Note: the PDK is modified. The flow below ran on IHP SG13G2 with a modified .lib file, in which the cells' delays, pin capacitances and power were randomly rescaled. The results are therefore not those of the original IHP SG13G2. The other PDK files (.lef, .gds, wire RC) are unchanged.

File: config.mk
export PLATFORM = ihp-sg13g2
export DESIGN_NAME = pc_fetch_unit
export DESIGN_NICKNAME = d
export VERILOG_FILES = /design/src/rtl/pc_fetch_unit.sv
export SDC_FILE = /design/constraint.sdc
export NUM_CORES = 1
export LEC_CHECK = 0
export BUFFER_PORTS_ARGS = -buffer_cell sg13g2_buf_4
export CAP_MARGIN = 15
export CORE_MARGIN = 30
export CORE_UTILIZATION = 40
export DETAILED_ROUTE_END_ITERATION = 6
export LIB_FILES = /design/modified/sg13g2_stdcell_typ_1p20V_25C.lib
export SYNTH_ARGS = -nofsm -noshare
export SYNTH_HDL_FRONTEND = slang
export SYNTH_SLANG_ARGS = --single-unit
File: constraint.sdc
create_clock -name clk -period 2.8 [get_ports clk]
set_input_delay 0.7 -clock clk [delete_from_list [all_inputs] [get_ports clk]]
set_output_delay 0.7 -clock clk [all_outputs]
set_load 0.01 [all_outputs]
File: src/rtl/pc_fetch_unit.sv
// pc_fetch_unit
//   Program counter, hardware return stack and instruction register for the
//   PIC16F core. Drives the program-memory address from the PC register,
//   captures the returned word into the instruction register, and loads a
//   NOP on flush so that a branch costs one extra instruction period.
//
// Ports
//   clk               core clock
//   rst               asynchronous reset, active low
//   pc_incr_en        PC <= PC + 1
//   pc_j_en           PC <= {pclath[4:3], IR[10:0]}            (goto)
//   pc_j_and_push_en  push PC, then jump as pc_j_en            (call)
//   pc_j_by_pop_en    PC <= popped stack entry                 (return)
//   instr_rd_en       IR <= prog_data
//   instr_flush       IR <= NOP, wins over instr_rd_en
//   pcl_wr_en         PC <= {pclath, pcl_wr_data}              (computed goto)
//   pcl_wr_data       byte written to PCL
//   pclath            PCLATH register contents
//   prog_data         program-memory word at prog_addr (combinational read)
//   prog_addr         current PC
//   instr_current     instruction register, feeds the decoder
//   pcl_rd            PC[7:0] for file-register reads of PCL
//   stack_ptr         stack pointer (next free slot), debug only
module pc_fetch_unit #(
    parameter int STACK_DEPTH = 8,
    parameter int PC_W        = 13
) (
    input  logic            clk,
    input  logic            rst,
    input  logic            pc_incr_en,
    input  logic            pc_j_en,
    input  logic            pc_j_and_push_en,
    input  logic            pc_j_by_pop_en,
    input  logic            instr_rd_en,
    input  logic            instr_flush,
    input  logic            pcl_wr_en,
    input  logic [7:0]      pcl_wr_data,
    input  logic [4:0]      pclath,
    input  logic [13:0]     prog_data,
    output logic [PC_W-1:0] prog_addr,
    output logic [13:0]     instr_current,
    output logic [7:0]      pcl_rd,
    output logic [2:0]      stack_ptr
);

    localparam int          SP_W = $clog2(STACK_DEPTH);
    localparam logic [13:0] NOP  = 14'h0000;

    logic [PC_W-1:0] pc_q, pc_d;
    logic [13:0]     ir_q, ir_d;
    logic [SP_W-1:0] sp_q, sp_d;
    logic [SP_W-1:0] sp_dec;
    logic [PC_W-1:0] stack_q [STACK_DEPTH];
    logic [PC_W-1:0] jump_target;
    logic            push_en;

    // Goto/call target is formed from the IR value held before the edge, so
    // a flush on the same edge does not disturb it.
    assign jump_target = PC_W'({pclath[4:3], ir_q[10:0]});

    // Pointer arithmetic is modulo STACK_DEPTH: underflow and overflow wrap
    // silently, and an overflowing push overwrites the oldest entry.
    assign sp_dec = sp_q - SP_W'(1);

    always_comb begin
        pc_d    = pc_q;
        sp_d    = sp_q;
        push_en = 1'b0;
        if (pc_j_by_pop_en) begin
            sp_d = sp_dec;
            pc_d = stack_q[sp_dec];
        end else if (pc_j_and_push_en) begin
            push_en = 1'b1;
            sp_d    = sp_q + SP_W'(1);
            pc_d    = jump_target;
        end else if (pc_j_en) begin
            pc_d = jump_target;
        end else if (pcl_wr_en) begin
            pc_d = PC_W'({pclath, pcl_wr_data});
        end else if (pc_incr_en) begin
            pc_d = pc_q + PC_W'(1);
        end
    end

    always_comb begin
        ir_d = ir_q;
        if (instr_flush) begin
            ir_d = NOP;
        end else if (instr_rd_en) begin
            ir_d = prog_data;
        end
    end

    always_ff @(posedge clk or negedge rst) begin
        if (!rst) begin
            pc_q <= '0;
            ir_q <= NOP;
            sp_q <= '0;
        end else begin
            pc_q <= pc_d;
            ir_q <= ir_d;
            sp_q <= sp_d;
        end
    end

    // Stack storage has no reset; its contents are meaningless after reset.
    // The write is gated by rst so a push pending when reset hits is dropped.
    // At push time PC already holds the incremented return address.
    always_ff @(posedge clk) begin
        if (rst && push_en) begin
            stack_q[sp_q] <= pc_q;
        end
    end

    assign prog_addr     = pc_q;
    assign instr_current = ir_q;
    assign pcl_rd        = pc_q[7:0];
    assign stack_ptr     = 3'(sp_q);

endmodule

File: ihp-sg13g2_excerpts/config.mk
# Some lines of ihp-sg13g2/config.mk
# The design's config.mk overrides what is set with ?=.
export DONT_USE_CELLS += \
sg13g2_lgcp_1 \
sg13g2_sighold \
sg13g2_slgcp_1 \
sg13g2_dfrbp_2
export IO_PLACER_V ?= Metal2
export IO_PLACER_H ?= Metal3
export CORE_MARGIN ?= 17.5
export PLACE_DENSITY ?= 0.65
export MIN_ROUTING_LAYER    ?= Metal2
export MAX_ROUTING_LAYER    ?= Metal5
File: ihp-sg13g2_excerpts/tech.lef
# Some lines of ihp-sg13g2/lef/sg13g2_tech.lef
LAYER Metal1
  TYPE ROUTING ;
  DIRECTION HORIZONTAL ;
  PITCH 0.42 ;
  WIDTH 0.16 ;
END Metal1
LAYER Metal2
  TYPE ROUTING ;
  DIRECTION VERTICAL ;
  PITCH 0.48 ;
  WIDTH 0.20 ;
END Metal2
LAYER Metal3
  TYPE ROUTING ;
  DIRECTION HORIZONTAL ;
  PITCH 0.42 ;
  WIDTH 0.20 ;
END Metal3
LAYER Metal4
  TYPE ROUTING ;
  DIRECTION VERTICAL ;
  PITCH 0.48 ;
  WIDTH 0.20 ;
END Metal4
LAYER Metal5
  TYPE ROUTING ;
  DIRECTION HORIZONTAL ;
  PITCH 0.42 ;
  WIDTH 0.20 ;
END Metal5
# Some lines of ihp-sg13g2/lef/sg13g2_stdcell.lef
SITE CoreSite
  CLASS CORE ;
  SIZE 0.48 BY 3.78 ;
END CoreSite
File: ihp-sg13g2_excerpts/setRC.tcl
# Some lines of ihp-sg13g2/setRC.tcl
# Resistance in kohm and capacitance in pF, per um of wire. Final timing uses extracted values instead.
set_layer_rc -layer Metal2 -resistance 2.53519E-03 -capacitance 1.69121E-04
set_layer_rc -layer Metal3 -resistance 1.54329E-03 -capacitance 1.82832E-04
set_layer_rc -layer Metal4 -resistance 6.31424E-04 -capacitance 1.66454E-04
set_layer_rc -layer Metal5 -resistance 6.84051E-04 -capacitance 8.57431E-05
set_wire_rc -signal -resistance 2.07259E-03 -capacitance 1.73072E-04
set_wire_rc -clock -resistance 2.48603E-03 -capacitance 1.44812E-04
File: ihp-sg13g2_excerpts/modified/cells.lib
/* Modified .lib (not the original IHP SG13G2 values) */
/* Excerpt of the modified library that the flow read. It holds, for a selection of cell families,
   the type with the most instances after synthesis (run 1). It also covers part of the worst setup
   path after synthesis (run 1). Delay tables are given for some arcs of that path, cut to the rows
   and columns near its slews and loads. Of an arc's conditions, only those that set its delay on
   the path are kept. The other tables are samples, cut to their first index points. Everything else
   is left out. */
/* /design/modified/sg13g2_stdcell_typ_1p20V_25C.lib (modified) */
library (sg13g2_stdcell_typ_1p20V_25C) {
  delay_model : table_lookup;
  capacitive_load_unit (1,pf);
  leakage_power_unit : "1pW";
  time_unit : "1ns";
  voltage_unit : "1V";
  input_threshold_pct_fall : 50;
  input_threshold_pct_rise : 50;
  nom_voltage : 1.2;
  output_threshold_pct_fall : 50;
  output_threshold_pct_rise : 50;
  slew_lower_threshold_pct_fall : 20;
  slew_lower_threshold_pct_rise : 20;
  slew_upper_threshold_pct_fall : 80;
  slew_upper_threshold_pct_rise : 80;
  power_lut_template (POWER_7x7ds1) {
    variable_1 : input_transition_time;
    variable_2 : total_output_net_capacitance;
  }
  lu_table_template (TIMING_DELAY_7x7ds1) {
    variable_1 : input_net_transition;
    variable_2 : total_output_net_capacitance;
  }
  power_lut_template (passive_POWER_7x1ds1) {
    variable_1 : input_transition_time;
  }
  cell (sg13g2_a21oi_1) {
    area : 9.072;
    cell_leakage_power : 146.531;
    pin (Y) {
      direction : "output";
      function : "!((A1*A2)+B1)";
      timing () {
        related_pin : "A1";
        timing_sense : negative_unate;
        timing_type : combinational;
        cell_rise (TIMING_DELAY_7x7ds1) {
          index_1 ("0.0186, 0.0966");
          index_2 ("0.001, 0.0234, 0.039");
          values ( \
            "0.0258006, 0.0982867, 0.147805", \
            "0.0399563, 0.116139, 0.16589" \
          );
        }
      }
      internal_power () {
        related_pin : "B1";
        rise_power (POWER_7x7ds1) {
          index_1 ("0.0186, 0.0966");
          index_2 ("0.001, 0.0234");
          values ( \
            "0.00182997, 0.00219508", \
            "0.00178146, 0.00199201" \
          );
        }
      }
    }
    pin (A1) {
      direction : "input";
      capacitance : 0.00331531;
    }
    pin (A2) {
      direction : "input";
      capacitance : 0.00335444;
    }
    pin (B1) {
      direction : "input";
      capacitance : 0.00316612;
    }
  }
  cell (sg13g2_and2_1) {
    area : 9.072;
    cell_leakage_power : 116.969;
    pin (X) {
      direction : "output";
      function : "(A*B)";
      timing () {
        related_pin : "A";
        timing_sense : positive_unate;
        timing_type : combinational;
        cell_rise (TIMING_DELAY_7x7ds1) {
          index_1 ("0.0186, 0.0966");
          index_2 ("0.001, 0.0234, 0.039");
          values ( \
            "0.0550269, 0.112118, 0.148392", \
            "0.0817444, 0.139643, 0.175854" \
          );
        }
      }
    }
    pin (A) {
      direction : "input";
      capacitance : 0.00330533;
    }
    pin (B) {
      direction : "input";
      capacitance : 0.00329696;
    }
  }
  cell (sg13g2_buf_1) {
    area : 7.2576;
    cell_leakage_power : 88.2536;
    pin (X) {
      direction : "output";
      function : "A";
    }
    pin (A) {
      direction : "input";
      capacitance : 0.00328192;
    }
  }
  cell (sg13g2_buf_8) {
    area : 23.5872;
    pin (X) {
      direction : "output";
      function : "A";
      timing () {
        related_pin : "A";
        timing_sense : positive_unate;
        timing_type : combinational;
        cell_rise (TIMING_DELAY_7x7ds1) {
          index_1 ("0.0186, 0.0966, 0.174");
          index_2 ("0.001, 0.1872");
          values ( \
            "0.0463724, 0.10683", \
            "0.0777532, 0.139187", \
            "0.0981691, 0.161232" \
          );
        }
      }
    }
    pin (A) {
      direction : "input";
      capacitance : 0.0124204;
    }
  }
  cell (sg13g2_dfrbpq_1) {
    area : 48.9888;
    cell_leakage_power : 730.038;
    pin (Q) {
      direction : "output";
      function : "IQ";
      timing () {
        related_pin : "CLK";
        timing_sense : non_unate;
        timing_type : rising_edge;
        cell_rise (TIMING_DELAY_7x7ds1) {
          index_1 ("0.0186, 0.0966, 0.174");
          index_2 ("0.001, 0.0234, 0.039");
          values ( \
            "0.0797191, 0.112994, 0.135085", \
            "0.0988803, 0.132448, 0.154598", \
            "0.111972, 0.145478, 0.167622" \
          );
        }
      }
    }
    pin (CLK) {
      direction : "input";
      capacitance : 0.00360058;
      internal_power () {
        rise_power (passive_POWER_7x1ds1) {
          index_1 ("0.0186, 0.0966");
          values ( \
            "0.00916884, 0.00884821" \
          );
        }
      }
    }
    pin (D) {
      direction : "input";
      capacitance : 0.00184551;
    }
    pin (RESET_B) {
      direction : "input";
      capacitance : 0.00661266;
    }
    ff (IQ,IQN) {
      clear : "RESET_B'";
      clocked_on : "CLK";
      next_state : "D";
    }
  }
  cell (sg13g2_inv_1) {
    area : 5.4432;
    cell_leakage_power : 66.1534;
    pin (Y) {
      direction : "output";
      function : "!(A)";
      timing () {
        related_pin : "A";
        timing_sense : negative_unate;
        timing_type : combinational;
        cell_rise (TIMING_DELAY_7x7ds1) {
          index_1 ("0.0186, 0.0966, 0.174");
          index_2 ("0.001, 0.0234");
          values ( \
            "0.0162461, 0.0670686", \
            "0.0314684, 0.100629", \
            "0.0390728, 0.127214" \
          );
        }
      }
    }
    pin (A) {
      direction : "input";
      capacitance : 0.00375636;
    }
  }
  cell (sg13g2_mux2_1) {
    area : 18.144;
    cell_leakage_power : 253.729;
    pin (X) {
      direction : "output";
      function : "(!S*A0)+(S*A1)";
      timing () {
        related_pin : "S";
        timing_sense : negative_unate;
        timing_type : combinational;
        when : "(A0 * !A1)";
        cell_fall (TIMING_DELAY_7x7ds1) {
          index_1 ("0.0186, 0.0966, 0.174");
          index_2 ("0.001, 0.0234");
          values ( \
            "0.0762339, 0.112576", \
            "0.0945956, 0.130898", \
            "0.106296, 0.142534" \
          );
        }
      }
      internal_power () {
        related_pin : "S";
        rise_power (POWER_7x7ds1) {
          index_1 ("0.0186, 0.0966, 0.174");
          index_2 ("0.001, 0.0234, 0.039");
          values ( \
            "0.00816909, 0.00851163, 0.00853638", \
            "0.00808689, 0.00841206, 0.00846462", \
            "0.00805881, 0.00832026, 0.0083757" \
          );
        }
      }
    }
    pin (A0) {
      direction : "input";
      capacitance : 0.00361472;
    }
    pin (A1) {
      direction : "input";
      capacitance : 0.00374999;
    }
    pin (S) {
      direction : "input";
      capacitance : 0.0065654;
    }
  }
  cell (sg13g2_nand2_1) {
    area : 7.2576;
    cell_leakage_power : 73.121;
    pin (Y) {
      direction : "output";
      function : "!(A*B)";
    }
    pin (A) {
      direction : "input";
      capacitance : 0.00435775;
    }
    pin (B) {
      direction : "input";
      capacitance : 0.00449696;
    }
  }
  cell (sg13g2_nand3_1) {
    area : 9.072;
    pin (Y) {
      direction : "output";
      function : "!(A*B*C)";
      timing () {
        related_pin : "C";
        timing_sense : negative_unate;
        timing_type : combinational;
        cell_fall (TIMING_DELAY_7x7ds1) {
          index_1 ("0.0186, 0.0966");
          index_2 ("0.001, 0.0234, 0.039, 0.0648");
          values ( \
            "0.0508645, 0.171337, 0.254044, 0.390945", \
            "0.0737747, 0.199149, 0.2823, 0.419305" \
          );
        }
      }
    }
    pin (A) {
      direction : "input";
      capacitance : 0.00434845;
    }
    pin (B) {
      direction : "input";
      capacitance : 0.00454433;
    }
    pin (C) {
      direction : "input";
      capacitance : 0.00449855;
    }
  }
  cell (sg13g2_nor2_1) {
    area : 7.2576;
    cell_leakage_power : 125.214;
    pin (Y) {
      direction : "output";
      function : "!(A+B)";
    }
    pin (A) {
      direction : "input";
      capacitance : 0.003588;
    }
    pin (B) {
      direction : "input";
      capacitance : 0.00344449;
    }
  }
  cell (sg13g2_nor2b_2) {
    area : 12.7008;
    pin (Y) {
      direction : "output";
      function : "!(A+!B_N)";
      timing () {
        related_pin : "B_N";
        timing_sense : positive_unate;
        timing_type : combinational;
        cell_rise (TIMING_DELAY_7x7ds1) {
          index_1 ("0.0186, 0.0966, 0.174");
          index_2 ("0.001, 0.0468");
          values ( \
            "0.0432065, 0.11769", \
            "0.0641212, 0.13867", \
            "0.0780065, 0.152991" \
          );
        }
      }
    }
    pin (A) {
      direction : "input";
      capacitance : 0.00669255;
    }
    pin (B_N) {
      direction : "input";
      capacitance : 0.00316295;
    }
  }
  cell (sg13g2_nor3_2) {
    area : 16.3296;
    pin (Y) {
      direction : "output";
      function : "!(A+B+C)";
      timing () {
        related_pin : "C";
        timing_sense : negative_unate;
        timing_type : combinational;
        cell_rise (TIMING_DELAY_7x7ds1) {
          index_1 ("0.174, 0.3294");
          index_2 ("0.001, 0.0468");
          values ( \
            "0.0460851, 0.172396", \
            "0.0568634, 0.205044" \
          );
        }
      }
    }
    pin (A) {
      direction : "input";
      capacitance : 0.00679643;
    }
    pin (B) {
      direction : "input";
      capacitance : 0.00678712;
    }
    pin (C) {
      direction : "input";
      capacitance : 0.00657478;
    }
  }
  cell (sg13g2_o21ai_1) {
    area : 9.072;
    cell_leakage_power : 183.628;
    pin (Y) {
      direction : "output";
      function : "!((A1+A2)*B1)";
      timing () {
        related_pin : "A1";
        timing_sense : negative_unate;
        timing_type : combinational;
        cell_rise (TIMING_DELAY_7x7ds1) {
          index_1 ("0.0186, 0.0966");
          index_2 ("0.001, 0.0234, 0.039");
          values ( \
            "0.0454522, 0.152066, 0.225069", \
            "0.0648368, 0.174102, 0.247297" \
          );
        }
      }
    }
    pin (A1) {
      direction : "input";
      capacitance : 0.0034727;
    }
    pin (A2) {
      direction : "input";
      capacitance : 0.00344082;
    }
    pin (B1) {
      direction : "input";
      capacitance : 0.00330592;
    }
  }
  cell (sg13g2_or2_1) {
    area : 9.072;
    cell_leakage_power : 99.9586;
    pin (X) {
      direction : "output";
      function : "(A+B)";
      timing () {
        related_pin : "A";
        timing_sense : positive_unate;
        timing_type : combinational;
        cell_rise (TIMING_DELAY_7x7ds1) {
          index_1 ("0.0186, 0.0966, 0.174");
          index_2 ("0.001, 0.0234");
          values ( \
            "0.049039, 0.106437", \
            "0.0813714, 0.139224", \
            "0.102222, 0.160832" \
          );
        }
      }
    }
    pin (A) {
      direction : "input";
      capacitance : 0.00365375;
    }
    pin (B) {
      direction : "input";
      capacitance : 0.00339974;
    }
  }
  cell (sg13g2_tiehi) {
    area : 7.2576;
    cell_leakage_power : 76.6473;
    pin (L_HI) {
      direction : "output";
      function : "1";
    }
  }
  cell (sg13g2_xnor2_1) {
    area : 14.5152;
    cell_leakage_power : 290.203;
    pin (Y) {
      direction : "output";
      function : "!(A^B)";
      timing () {
        related_pin : "A";
        timing_sense : non_unate;
        timing_type : combinational;
        cell_rise (TIMING_DELAY_7x7ds1) {
          index_1 ("0.0186, 0.0966");
          index_2 ("0.001, 0.0234, 0.039");
          values ( \
            "0.0320937, 0.109985, 0.163045", \
            "0.0483433, 0.128964, 0.182239" \
          );
        }
      }
    }
    pin (A) {
      direction : "input";
      capacitance : 0.00787051;
    }
    pin (B) {
      direction : "input";
      capacitance : 0.00712363;
    }
  }
}
# results with the modified .lib
# [Word-level counts from Yosys, hierarchy flattened]
# Memories as Yosys holds them, arrays and structs flattened.
# Cells that the tools add are included.
[totals] memories=1 regBits=30 output_inout_bits=38 mem_bits_rw=104
[memory_table] name="stack_q" words=8 word_bits=13 read_ports=1 rd_ports_with_merged_regs=0 write_ports=1 line="53" source="logic [PC_W-1:0] stack_q [STACK_DEPTH];"
[classes] reduce_logical=4 n_addsub=3 n_mux=13
[ops] cell="13-bit two-way mux" n=5
[ops] cell="14-bit two-way mux" n=2
[ops] cell="13-bit by 1-bit adder with 13-bit output (second input constant)" n=1
[ops] cell="3-bit two-way mux" n=2
[ops] cell="5-bit nonzero test" n=1
[ops] cell="1-bit two-way mux" n=4
[ops] cell="2-bit nonzero test" n=2
[ops] cell="3-bit by 1-bit adder with 3-bit output (second input constant)" n=1
[ops] cell="3-bit by 1-bit subtractor with 3-bit output (second input constant)" n=1
[ops] cell="1-bit logical AND" n=1

# [Depth between registers and ports, before layout]
# Gate-level depths: netlist (run 1).
[logic_depth] ltp_word=6 ltp_mapped=7 mapped_depth_nobuf=5

# [Least setup slack after synthesis (run 1)]
# OpenSTA, ideal clock, no wires.
[synth_timing] path_type="input to register" startpoint="in pc_j_and_push_en" endpoint="mem stack_q[5][3]" n_path_buf=2 stages=6 slack_ps=1391 required_ps=2740 t_arrival_ps=1349 cell_sequence="buf_8 -> nor2b_2 -> nand3_1 -> nor3_2 -> buf_8 -> mux2_1"
[synth_between] elab_chain_len=5
[synth_rtl] element="start, declared" line="32" source="input logic pc_j_and_push_en,"
[synth_rtl] element="1-bit two-way mux" line="72" source="end else if (pc_j_and_push_en) begin"
[synth_rtl] element="1-bit two-way mux" line="69" source="if (pc_j_by_pop_en) begin"
[synth_rtl] element="1-bit logical AND" line="110" source="if (rst && push_en) begin"
[synth_rtl] element="1-bit two-way mux" line="110"
[synth_rtl] element="1-bit two-way mux (implied by the code)" line="111" source="stack_q[sp_q] <= pc_q;"
[synth_rtl] element="end, declared" line="53"
# Every way passes these cells.

# [Worst setup path after layout (run 1)]
[layout_timing] startpoint="reg sp_q[1] (netlist: stack_ptr[1])" endpoint="out stack_ptr[1]"
[layout_lines] element="start, declared" line="51" source="logic [SP_W-1:0] sp_q, sp_d;"
[layout_lines] element="start signal, assigned" line="102" source="sp_q <= sp_d;"
[layout_lines] element="end, declared" line="43" source="output logic [2:0] stack_ptr"
# No word-level cell between the ends.

# [Use of the excerpt's cells after synthesis (run 1)]
[synth_cell_usage] cell="dfrbpq_1" n=134 area_um2=6564.5
[synth_cell_usage] cell="mux2_1" n=110 area_um2=1995.8
[synth_cell_usage] cell="nand2_1" n=33 area_um2=239.5
[synth_cell_usage] cell="a21oi_1" n=30 area_um2=272.2
[synth_cell_usage] cell="buf_1" n=29 area_um2=210.5
[synth_cell_usage] cell="o21ai_1" n=23 area_um2=208.7
[synth_cell_usage] cell="nor2_1" n=16 area_um2=116.1
[synth_cell_usage] cell="inv_1" n=16 area_um2=87.1
[synth_cell_usage] cell="nand3_1" n=15 area_um2=136.1
[synth_cell_usage] cell="and2_1" n=11 area_um2=99.8
[synth_cell_usage] cell="buf_8" n=6 area_um2=141.5
[synth_cell_usage] cell="xnor2_1" n=5 area_um2=72.6
[synth_cell_usage] cell="or2_1" n=4 area_um2=36.3
[synth_cell_usage] cell="nor3_2" n=3 area_um2=49.0
[synth_cell_usage] cell="nor2b_2" n=2 area_um2=25.4
[synth_cell_usage] cell="tiehi" n=1 area_um2=7.3
[synth_cell_usage] cell="other types (19)" n=134 area_um2=1973.7
[synth_cell_usage] cell="all cells" n=572 area_um2=12235.9

# [Cell delays on the worst setup path before layout (run 1)]
# OpenSTA, ideal clock, no wires.
[synth_launch] path_type="input to register" input_arrival_ns=0.7000
[synth_arcs] cell="buf_8" arc="A->X" edges="rise->rise" input_slew_ns=0.0000 load_cap_pF=0.0349 cell_delay_ns=0.0498 out_arrival_ns=0.7498
[synth_arcs] cell="nor2b_2" arc="B_N->Y" edges="rise->rise" input_slew_ns=0.0248 load_cap_pF=0.0182 cell_delay_ns=0.0728 out_arrival_ns=0.8227
[synth_arcs] cell="nand3_1" arc="C->Y" edges="rise->fall" input_slew_ns=0.0512 load_cap_pF=0.0256 cell_delay_ns=0.1948 out_arrival_ns=1.0174
[synth_arcs] cell="nor3_2" arc="C->Y" edges="fall->rise" input_slew_ns=0.2049 load_cap_pF=0.0325 cell_delay_ns=0.1381 out_arrival_ns=1.1556
[synth_arcs] cell="buf_8" arc="A->X" edges="rise->rise" input_slew_ns=0.1383 load_cap_pF=0.0663 cell_delay_ns=0.1106 out_arrival_ns=1.2662
[synth_arcs] cell="mux2_1" arc="S->X" edges="rise->fall" input_slew_ns=0.0418 load_cap_pF=0.0019 cell_delay_ns=0.0831 out_arrival_ns=1.3492
[synth_capture] t_arrival_ns=1.3492 required_ns=2.7401 slack_ns=1.3909

# results with the modified .lib
==> run metrics, run 1 <==
status finished, violations left; failing checks fanout limit; # Taps 0; GR Util All Layers 6.51%; max-slew violations 0; Lkg Pwr around 1300 nW; RSZ-0062 raised after global routing false; Switch Pwr 2.14 mW; library cells used by synthesis 35; Post-CTS Setup Bufs 0; count leader, synth dfrbpq_1; filler cell count 1617; hold depth 1; Routed WL per cell 33.1 um; worst min-delay path class register to register; Initial DRC Count 331; crit path DAT between 0.9 and 1 ns; share of power burned in registers 45.4%; setup TNS 0 ns; final cell utilization of the core 50.9%; DRT antenna net count 0; maximum vdd ir drop 4.85 mV; Vias per Instance 6.33; Post-CTS Hold Buffers 0; antenna diode count 0; Top FF cell, synth dfrbpq_1; Max-Cap Viols 0; Core ar. 30300 sq um; Worst-Margin Slew 0.362 ns; Die Span X 235 um; Synthesis Warnings 1; H-tree level count 5; global route total overflow 0; PostCTS Resize Cnt 0; Multi-input gate area 5000 sq um; # rows 46; mapped cell area 12200 sq um; max-fanout violation count 1; post-synthesis xor/xnor area fraction 0.830%; synthesized flop and latch total between 100 and 150; pin count of the biggest net entering global routing 17; Hold Fails Final Rpt 0; port bufs 73; Critical R2R Launch stack_ptr[1]; layout cell share with drive strength beyond 1 16.8%; Crit. Startpoint stack_ptr[1]; CP endpoint kind output pin; area grow syn2layout 26.1%; Compound-Gate Fraction of Synth Area about 7.2%; root buffer cell buf_8; CP required 2.10 ns; 1st-pass router iterations 4; r2r worst-path depth 8; Syn Area/Cell 21.4 sq um; Pwr Density about 470 nW/um^2; top cells by area, synth dfrbpq_1, mux2_1, mux4_1; total area of sequential cells 6560 sq um; TritonCTS clock tree built; Net Sw Frac between 20 and 30%; synth cell count leaders dfrbpq_1, mux2_1, nand2_1, a21oi_1, buf_1; worst skew pair latency roughly 0.36 ns; via count 5074; Worst slew margin 85.6%; Final min period 1.63 ns; cell accounting for the most synthesized area dfrbpq_1; f_max 613 MHz; first-pass GRT wire length 40100 um; clock share of power 30.9%; Gate Count Post-Synth between 500 and 600; GP Congestion around 0.54; crit start category register; simple-gate share of the synthesized area 11.0%; DRC viols 0; vias in the first global route 5289; worst-path fanout max 6; final wirelength 26500 um; P_int 5.04 mW; initial antenna violation count 0; CTS Buf Count 49; worst hold start stack_q[2][2]; Setup Skew ~0.011 ns; Detailed Place HPWL 20100 um; num ports 74; largest family of logic cells by synthesized area multiplexers; layout net count 834; clk slew on worst S/H paths 0.02 ns; die area 55200 sq um; final setup violation count 0; sequential area share after synthesis 53.6%; clock sink count 134; Starting Density 40.4%; Gate power share 23.7%; crit path kind register to output pin; Period Utilization, post-route 58.2%; mux share of post-synthesis cell area 21.9%; die outline height approximately 230 um; post-synth top area share 53.6%; Longest Clk Path Bufs 3
==> worst paths after layout <==
kind	to	slack, ns
worst max register to register	prog_addr[11]	1.54
min in group asynchronous	instr_current[6]	0.50
worst min register to register	stack_q[2][2]	0.16
max in group asynchronous	prog_addr[0]	1.85
worst max-delay path	stack_ptr[1]	1.17
worst min-delay path	stack_q[2][2]	0.16
==> placed cells by master (no fill, tap or decap), types with 2 or more instances in the layout <==
cell / n
a22oi_1: 11
nor3_1: 12
nand3b_1: 2
nand2b_1: 19
xnor2_1: 5
xor2_1: 2
mux2_1: 110
buf_16: 16
o21ai_1: 23
and2_1: 11
nand2_1: 33
tiehi: 104
dfrbpq_1: 134
and3_1: 4
mux4_1: 18
nor4_1: 6
a21oi_1: 30
nand4_1: 6
a221oi_1: 13
inv_1: 16
or2_1: 4
buf_4: 73
nand3_1: 15
a21o_1: 7
buf_1: 55
nor2b_2: 2
buf_2: 6
or3_1: 2
nor2_1: 16
buf_8: 33
nor2b_1: 7
nor3_2: 3
==> metal layers <==
layer | GRT usage (%) | vias to the layer above | wire (um)
Metal1 | - | 2524 | -
Metal2 | 16.7 | 2421 | 14100
Metal3 | 10.1 | 127 | 11700
Metal4 | 0 | 2 | 692
Metal5 | 0 | - | 1
==> state kept, by name, indices dropped and copies added (netlist names) <==
register and flops:
stack_q 104, instr_current 14, prog_addr 13, stack_ptr 3
==> through the flow <==
step	worst slack [ns]	instances	instance area (sq um)	power, mW	hold WS (ns)
floorplan	1.39	675	13000	4.40	0.154
detailed placement	0.942	747	13900	4.97	0.160
CTS	1.16	802	15400	7.20	0.163
global placement	0.971	747	13900	4.94	0.159
finish	1.17	802	15400	7.18	0.163
global route	1.09	802	15400	7.48	0.167
==> power groups by stage <==
stage | logic, mW | registers (mW) | clock network (mW)
floorplan | 1.25 | 3.15 | 0
global route | 1.84 | 3.32 | 2.32
global placement | 1.68 | 3.26 | 0
detailed placement | 1.69 | 3.28 | 0
CTS | 1.70 | 3.27 | 2.23
finish | 1.70 | 3.26 | 2.22
==> final cells by class <==
cell class	count	share of cell area (%)
Timing Repair Buffer	128	9.46
Tie cell	104	4.89
Clock buffer	55	10.1
Inverter	16	0.565
Multi-Input combinational cell	365	32.4
Sequential cell	134	42.6
==> cell families after synthesis <==
kind of cell,Yosys count
xor gates and xnor gates,7
buffers and inverters,72
AOI/OAI and AO/OA,84
other,1
DFF,134
muxes,128
and+or+nand+nor,146
==> worst max-delay path, cell delays in order, from the launching register on <==
cell and delay [ns]:
dfrbpq_1 0.12, buf_1 0.14, buf_1 0.19, buf_4 0.13
Power figures use the tool's default switching activity.
==> run 2: changes to the inputs <==
--- a/config.mk
+++ b/config.mk
@@ -5,6 +5,7 @@
 export SDC_FILE = /design/constraint.sdc
 export NUM_CORES = 1
 export LEC_CHECK = 0
+export ABC_AREA = 1
 export BUFFER_PORTS_ARGS = -buffer_cell sg13g2_buf_4
 export CAP_MARGIN = 15
 export CORE_MARGIN = 30
==> constraint.sdc (replaced) <==
create_clock -name clk -period 1.3 [get_ports clk]
set_input_delay 0.325 -clock clk [delete_from_list [all_inputs] [get_ports clk]]
set_output_delay 0.325 -clock clk [all_outputs]
set_load 0.01 [all_outputs]
# results with the modified .lib
==> run 2 against run 1 <==
The run still ends with fanout limit unresolved; setup slack lost 1.0 ns; synthesized cell count increased by 38%; sequential share of layout area shrank 0.61 points; power increased by 120%; flip-flop and latch count is the same; via count is 13% higher; worst hold slack got worse by 0.069 ns; utilization rose by 0.59 points; die area increased by 0.46%; critical path depth shrank 1; highest routed layer is now Metal4.
==> run metrics, run 2 <==
area grow syn2layout 27.1%; register with the most flip-flops stack_q; synth cell count leaders nor2_1, dfrbpq_1, a21oi_1, inv_1, a21o_1; Routed WL per cell 26.4 um; antenna diode count 0; Pwr Total 15.9 mW; num ports 74; Worst-Margin Slew 0.292 ns; H-tree level count 5; Multi-input gate area around 4600 sq um; Hold Fails Final Rpt 0; r2r worst-path depth 8; Metal2 Wirelength 13500 um; GR Util All Layers 6.72%; maximum vdd ir drop between 20 and 25 mV; Crit. Startpoint stack_ptr[0]; Initial DRC Count 274; pin count of the biggest net entering global routing 17; Hold WS 0.0933 ns; Final min period 1.15 ns; Synthesis Warnings 1; P_int 10.5 mW; Lkg Pwr around 1300 nW; final wirelength 27300 um; root buffer cell buf_8; clock share of power roughly 30%; Max-Cap Viols 0; first-pass GRT wire length between 40000 and 50000 um; Worst slew margin 88.4%; Critical Path End stack_ptr[0]; leading cell type in the layout, fill and taps excluded nor2_1; filler cell count 1728; f_max 867 MHz; highest routing layer actually used Metal4; TritonCTS clock tree built; Starting Density between 40% and 50%; CP endpoint kind output pin; failing checks fanout limit; Setup Skew 0.00497 ns; Worst path top cell family by delay buffers and inverters; Switch Pwr 5.38 mW; Longest Clk Path Bufs 3; GP Congestion between 0.5 and 0.6; count leader, synth nor2_1; initial antenna violation count 0; Area after DPL between 10000 and 15000 sq um; max reg flops 104; via count around 5800; crit path cell chain buf_1, buf_4; crit start category register; share of power burned in registers a little under half; layout cell share with drive strength beyond 1 16.2%; RSZ-0062 raised after global routing false; Post-CTS Setup Bufs 0; Core ar. 30400 sq um; worst skew pair latency between 0.3 and 0.4 ns; Detailed Place HPWL 21300 um; CP required ~1 ns; Post-CTS Hold Buffers 0; DRT antenna net count 0; Vias per Instance 5.57; Die Span X around 240 um; top cells by area, synth dfrbpq_1, nor2_1, a21oi_1; Syn Area/Cell about 16 sq um; total area of sequential cells between 6000 and 7000 sq um; CP peak stage delay 0.18 ns; Metal4 Wirelength 596 um; crit path buf inv count 2; vias in the first global route 6094; Pwr Density 1010 nW/um^2; # Taps 0; most frequent cells in the layout nor2_1, dfrbpq_1, tiehi, inv_1, a21oi_1; synthesized flop and latch total 134; Net Sw Frac 33.9%; Slowest-stage cell, CP buf_1; PostCTS Resize Cnt 0; port bufs 73; die area 55400 sq um; final setup violation count 0; Period Utilization, post-route 88.7%; crit path DAT 0.83 ns; post-synth top area share 53.3%; Final Cell Area about 16000 sq um; global route total overflow 0; Gate power share a little under a quarter; clk slew on worst S/H paths around 0.020 ns; library cells used by synthesis 28; Top FF cell, synth dfrbpq_1; total length of routed Metal3 wires ~13000 um; worst min-delay path class primary input to register; mapped cell area 12300 sq um; clock sink count around 130; worst flop-to-flop path endpoint stack_q[3][11]; 1st-pass router iterations 5; status finished, violations left; Critical R2R Launch stack_ptr[1]; max-fanout violation count 1; Crit. path cell count 2; Gate Count Post-Synth 788; crit path kind register to output pin; cell accounting for the most synthesized area dfrbpq_1; # rows 46; CTS Buf Count a little under 50; reg-to-reg slack, setup about 0.20 ns; max-slew violations 0; setup TNS 0 ns; sequential area share after synthesis a little over half; DRC viols 0; worst-path fanout max 8; die outline height between 200 and 250 um; layout net count 1065
==> run 2: layout make-up <==
cell class,instances,share of cell area [%]
inverter,115,4.19
sequential,134,41.9
clock buffer,55,9.96
timing repair buffer,141,9.97
multi-input combinational,484,29.1
tie,104,4.82
==> run 2: power groups by stage <==
stage                     clock network [mW]  logic (mW)  registers [mW]
final                                   4.75        3.80            7.33
after global routing                    4.98        4.30            7.49
after CTS                               4.78        3.83            7.35
after detailed placement                   0        3.81            7.38
after global placement                     0        3.76            7.35
after floorplan                            0        2.48            7.04
==> run 2: layer usage <==
metal | up-vias | global-route usage (%)
Metal5 | - | 0
Metal4 | 0 | 0.0553
Metal3 | 92 | 11.6
Metal2 | 2568 | 15.7
Metal1 | 3092 | -
==> run 2: metrics by stage <==
step                setup WS, ns  util, %  cells
floorplan                  0.334        -    891
global placement           0.171     46.4    978
detailed placement         0.125     46.4    978
CTS                        0.108     51.5   1033
global route              0.0787     51.5   1033
finish                     0.147     51.5   1033
==> run 2: worst reg2reg max path, stage by stage (launching register included) <==
cell      delay [ns]
dfrbpq_1        0.15
inv_1           0.13
nor2_1          0.12
inv_2           0.11
nor2_1          0.05
nor2b_1         0.25
buf_1           0.18
nor2_1          0.03
a21oi_1         0.03
==> run 2: how the worst min path moves through the flow <==
stage / from / to / slack [ns] / cells after the start
final: prog_data[9] / instr_current[9] / 0.09 / 3
after global routing: prog_data[11] / instr_current[11] / 0.07 / 3
after CTS: prog_data[9] / instr_current[9] / 0.07 / 3
after detailed placement: stack_q[1][4] / stack_q[1][4] / 0.15 / 2
after global placement: stack_q[1][4] / stack_q[1][4] / 0.15 / 2
after floorplan: stack_q[3][2] / stack_q[3][2] / 0.14 / 2
==> run 2: cell families after synthesis <==
group	count (synthesis)	share of synthesized area (%)
xor gates and xnor gates	5	0.590
and+or+nand+nor	237	15.7
DFF	134	53.3
other	1	0.0590
AOI/OAI and AO/OA	242	20.7
buffers and inverters	169	9.61
==> run 3: changes to the inputs <==
--- a/config.mk
+++ b/config.mk
@@ -5,7 +5,6 @@
 export SDC_FILE = /design/constraint.sdc
 export NUM_CORES = 1
 export LEC_CHECK = 0
-export ABC_AREA = 1
 export BUFFER_PORTS_ARGS = -buffer_cell sg13g2_buf_4
 export CAP_MARGIN = 15
 export CORE_MARGIN = 30
# results with the modified .lib
==> run 3 against run 2 <==
The flow still finishes with violations (fanout limit); non-clock buffer count shrank 1; highest routed layer unchanged; combinational power shrank 3%; first-iteration DRC count shrank 11%.
==> run metrics, run 3 (synthesized netlist as in run 1, its figures left out) <==
Critical R2R Launch stack_ptr[0]; H-tree level count 5; 1st-pass router iterations 4; Vias per Instance 6.22; post-placement cell count approximately 760; Lkg Pwr 1320 nW; initial antenna violation count 0; Post-CTS Hold Buffers 0; GR Util All Layers 6.51%; Starting Density about 40%; worst min-delay path class primary input to register; final worst setup slack 0.0739 ns; via count 5066; CP endpoint kind output pin; failing checks fanout limit; pin count of the biggest net entering global routing 17; leading cell type in the layout, fill and taps excluded dfrbpq_1; post-route insts no fill 814; Hold WS between 0.07 and 0.08 ns; first-pass GRT wire length 40300 um; maximum vdd ir drop around 11 mV; Die Span X 235 um; Routed WL per cell 32.6 um; crit path kind register to output pin; num ports 74; clock sink count roughly 130; global route total overflow 0; crit path cell chain buf_1, buf_4, buf_4; Worst-Margin Slew 0.327 ns; final wirelength 26500 um; most frequent cells in the layout dfrbpq_1, mux2_1, tiehi, buf_4, buf_1; area grow syn2layout 27.6%; RSZ-0062 raised after global routing false; vias in the first global route 5363; # Taps 0; final setup violation count 0; status finished, violations left; Period Utilization, post-route 94.3%; worst skew pair latency 0.36 ns; port bufs 73; crit start category register; r2r worst-path depth 5; worst flop-to-flop path endpoint stack_q[3][8]; CP required 0.98 ns; Setup Skew 0.0183 ns; Longest Clk Path Bufs 3; Detailed Place HPWL 20200 um; root buffer cell buf_8; Final min period 1.23 ns; DRC viols 0; Post-CTS Setup Bufs 0; antenna diode count 0; Max-Cap Viols 0; register with the most flip-flops stack_q; CP peak stage delay between 0.15 and 0.2 ns; crit path DAT 0.90 ns; filler cell count 1620; TritonCTS clock tree built; max-slew violations 0; layout cell share with drive strength beyond 1 18.3%; Core ar. 30300 sq um; # rows 46; hold depth 2; setup TNS 0 ns; layout net count approximately 850; worst hold start instr_flush; worst-path fanout max 8; Pwr Density just under 1000 nW/um^2; reg-to-reg slack, setup 0.33 ns; max reg flops 104; die area 55200 sq um; DP Worst Slack approximately 0.13 ns; f_max 816 MHz; Worst path most repeated cell buf_4; clk slew on worst S/H paths roughly 0.02 ns; Hold EP instr_current[2]; Hold Fails Final Rpt 0; max-fanout violation count 1; CTS Buf Count just under 50; die outline height 235 um; Slowest-stage cell, CP buf_1; final cell utilization of the core 51.5%; Worst slew margin 87.0%; GP Congestion 0.540; Initial DRC Count approximately 240; DRT antenna net count 0
run 3: cell count changes in the layout (fill, tap and decap cells not counted), moves of 13 or more:
cell,previous run,this run
a21o_1,57,7
a22oi_1,54,11
nor2_1,164,16
nand2b_1,0,19
mux2_1,0,110
nand2_1,15,33
inv_1,103,16
a21oi_1,103,30
mux4_1,0,18
nand3_1,2,15
run 3: stage by stage:
| step | instance area [sq um] | power [mW] |
|---|---|---|
| floorplan | 13000 | 9.48 |
| global placement | 14000 | 10.7 |
| detailed placement | 14000 | 10.7 |
| CTS | 15600 | 15.5 |
| global route | 15600 | 16.2 |
| finish | 15600 | 15.5 |
run 3: layer usage:
metal   vias to the layer above  GRT usage, %  wire length (um)
Metal4                        0        0.0475               967
Metal5                        -             0                 0
Metal2                     2396          16.1             13400
Metal3                      117          10.5             12200
Metal1                     2553             -                 -
run 3: repair_timing:
action | CTS | global route
setup endpoints to repair | 1 | 2
pin swaps | 0 | 0
resized for setup | 1 | 2
run 3: worst max path at each step:
| stage | from | to | slack, ns | depth (start not counted) |
|---|---|---|---|---|
| after global placement | pc_j_and_push_en | prog_addr[4] | 0.14 | 8 |
| after global routing | stack_ptr[0] | stack_ptr[0] | 0.02 | 3 |
| after floorplan | pc_j_and_push_en | stack_q[5][3] | 0.27 | 6 |
| after CTS | stack_ptr[0] | stack_ptr[0] | 0.03 | 3 |
| after detailed placement | pc_j_and_push_en | prog_addr[6] | 0.13 | 7 |
| final | stack_ptr[0] | stack_ptr[0] | 0.07 | 3 |
run 3: critical path: cells and delay by family, from the launching register on:
family,cells,cell delay (ns)
buf+inv,3,0.41
flops,1,0.14
run 3: area by class of cell:
class,instances,area [sq um],area share (%)
Clock buffer,55,1560,9.99
Inverter,16,87.1,0.558
Multi-Input combinational cell,365,5000,32.1
Sequential cell,134,6560,42.1
Tie cell,104,755,4.84
Timing Repair Buffer,140,1640,10.5
run 3: report_power, final:
part / switching, mW / internal, mW
registers: 0.786 / 6.27
logic: 1.88 / 1.81
clock network: 1.94 / 2.81
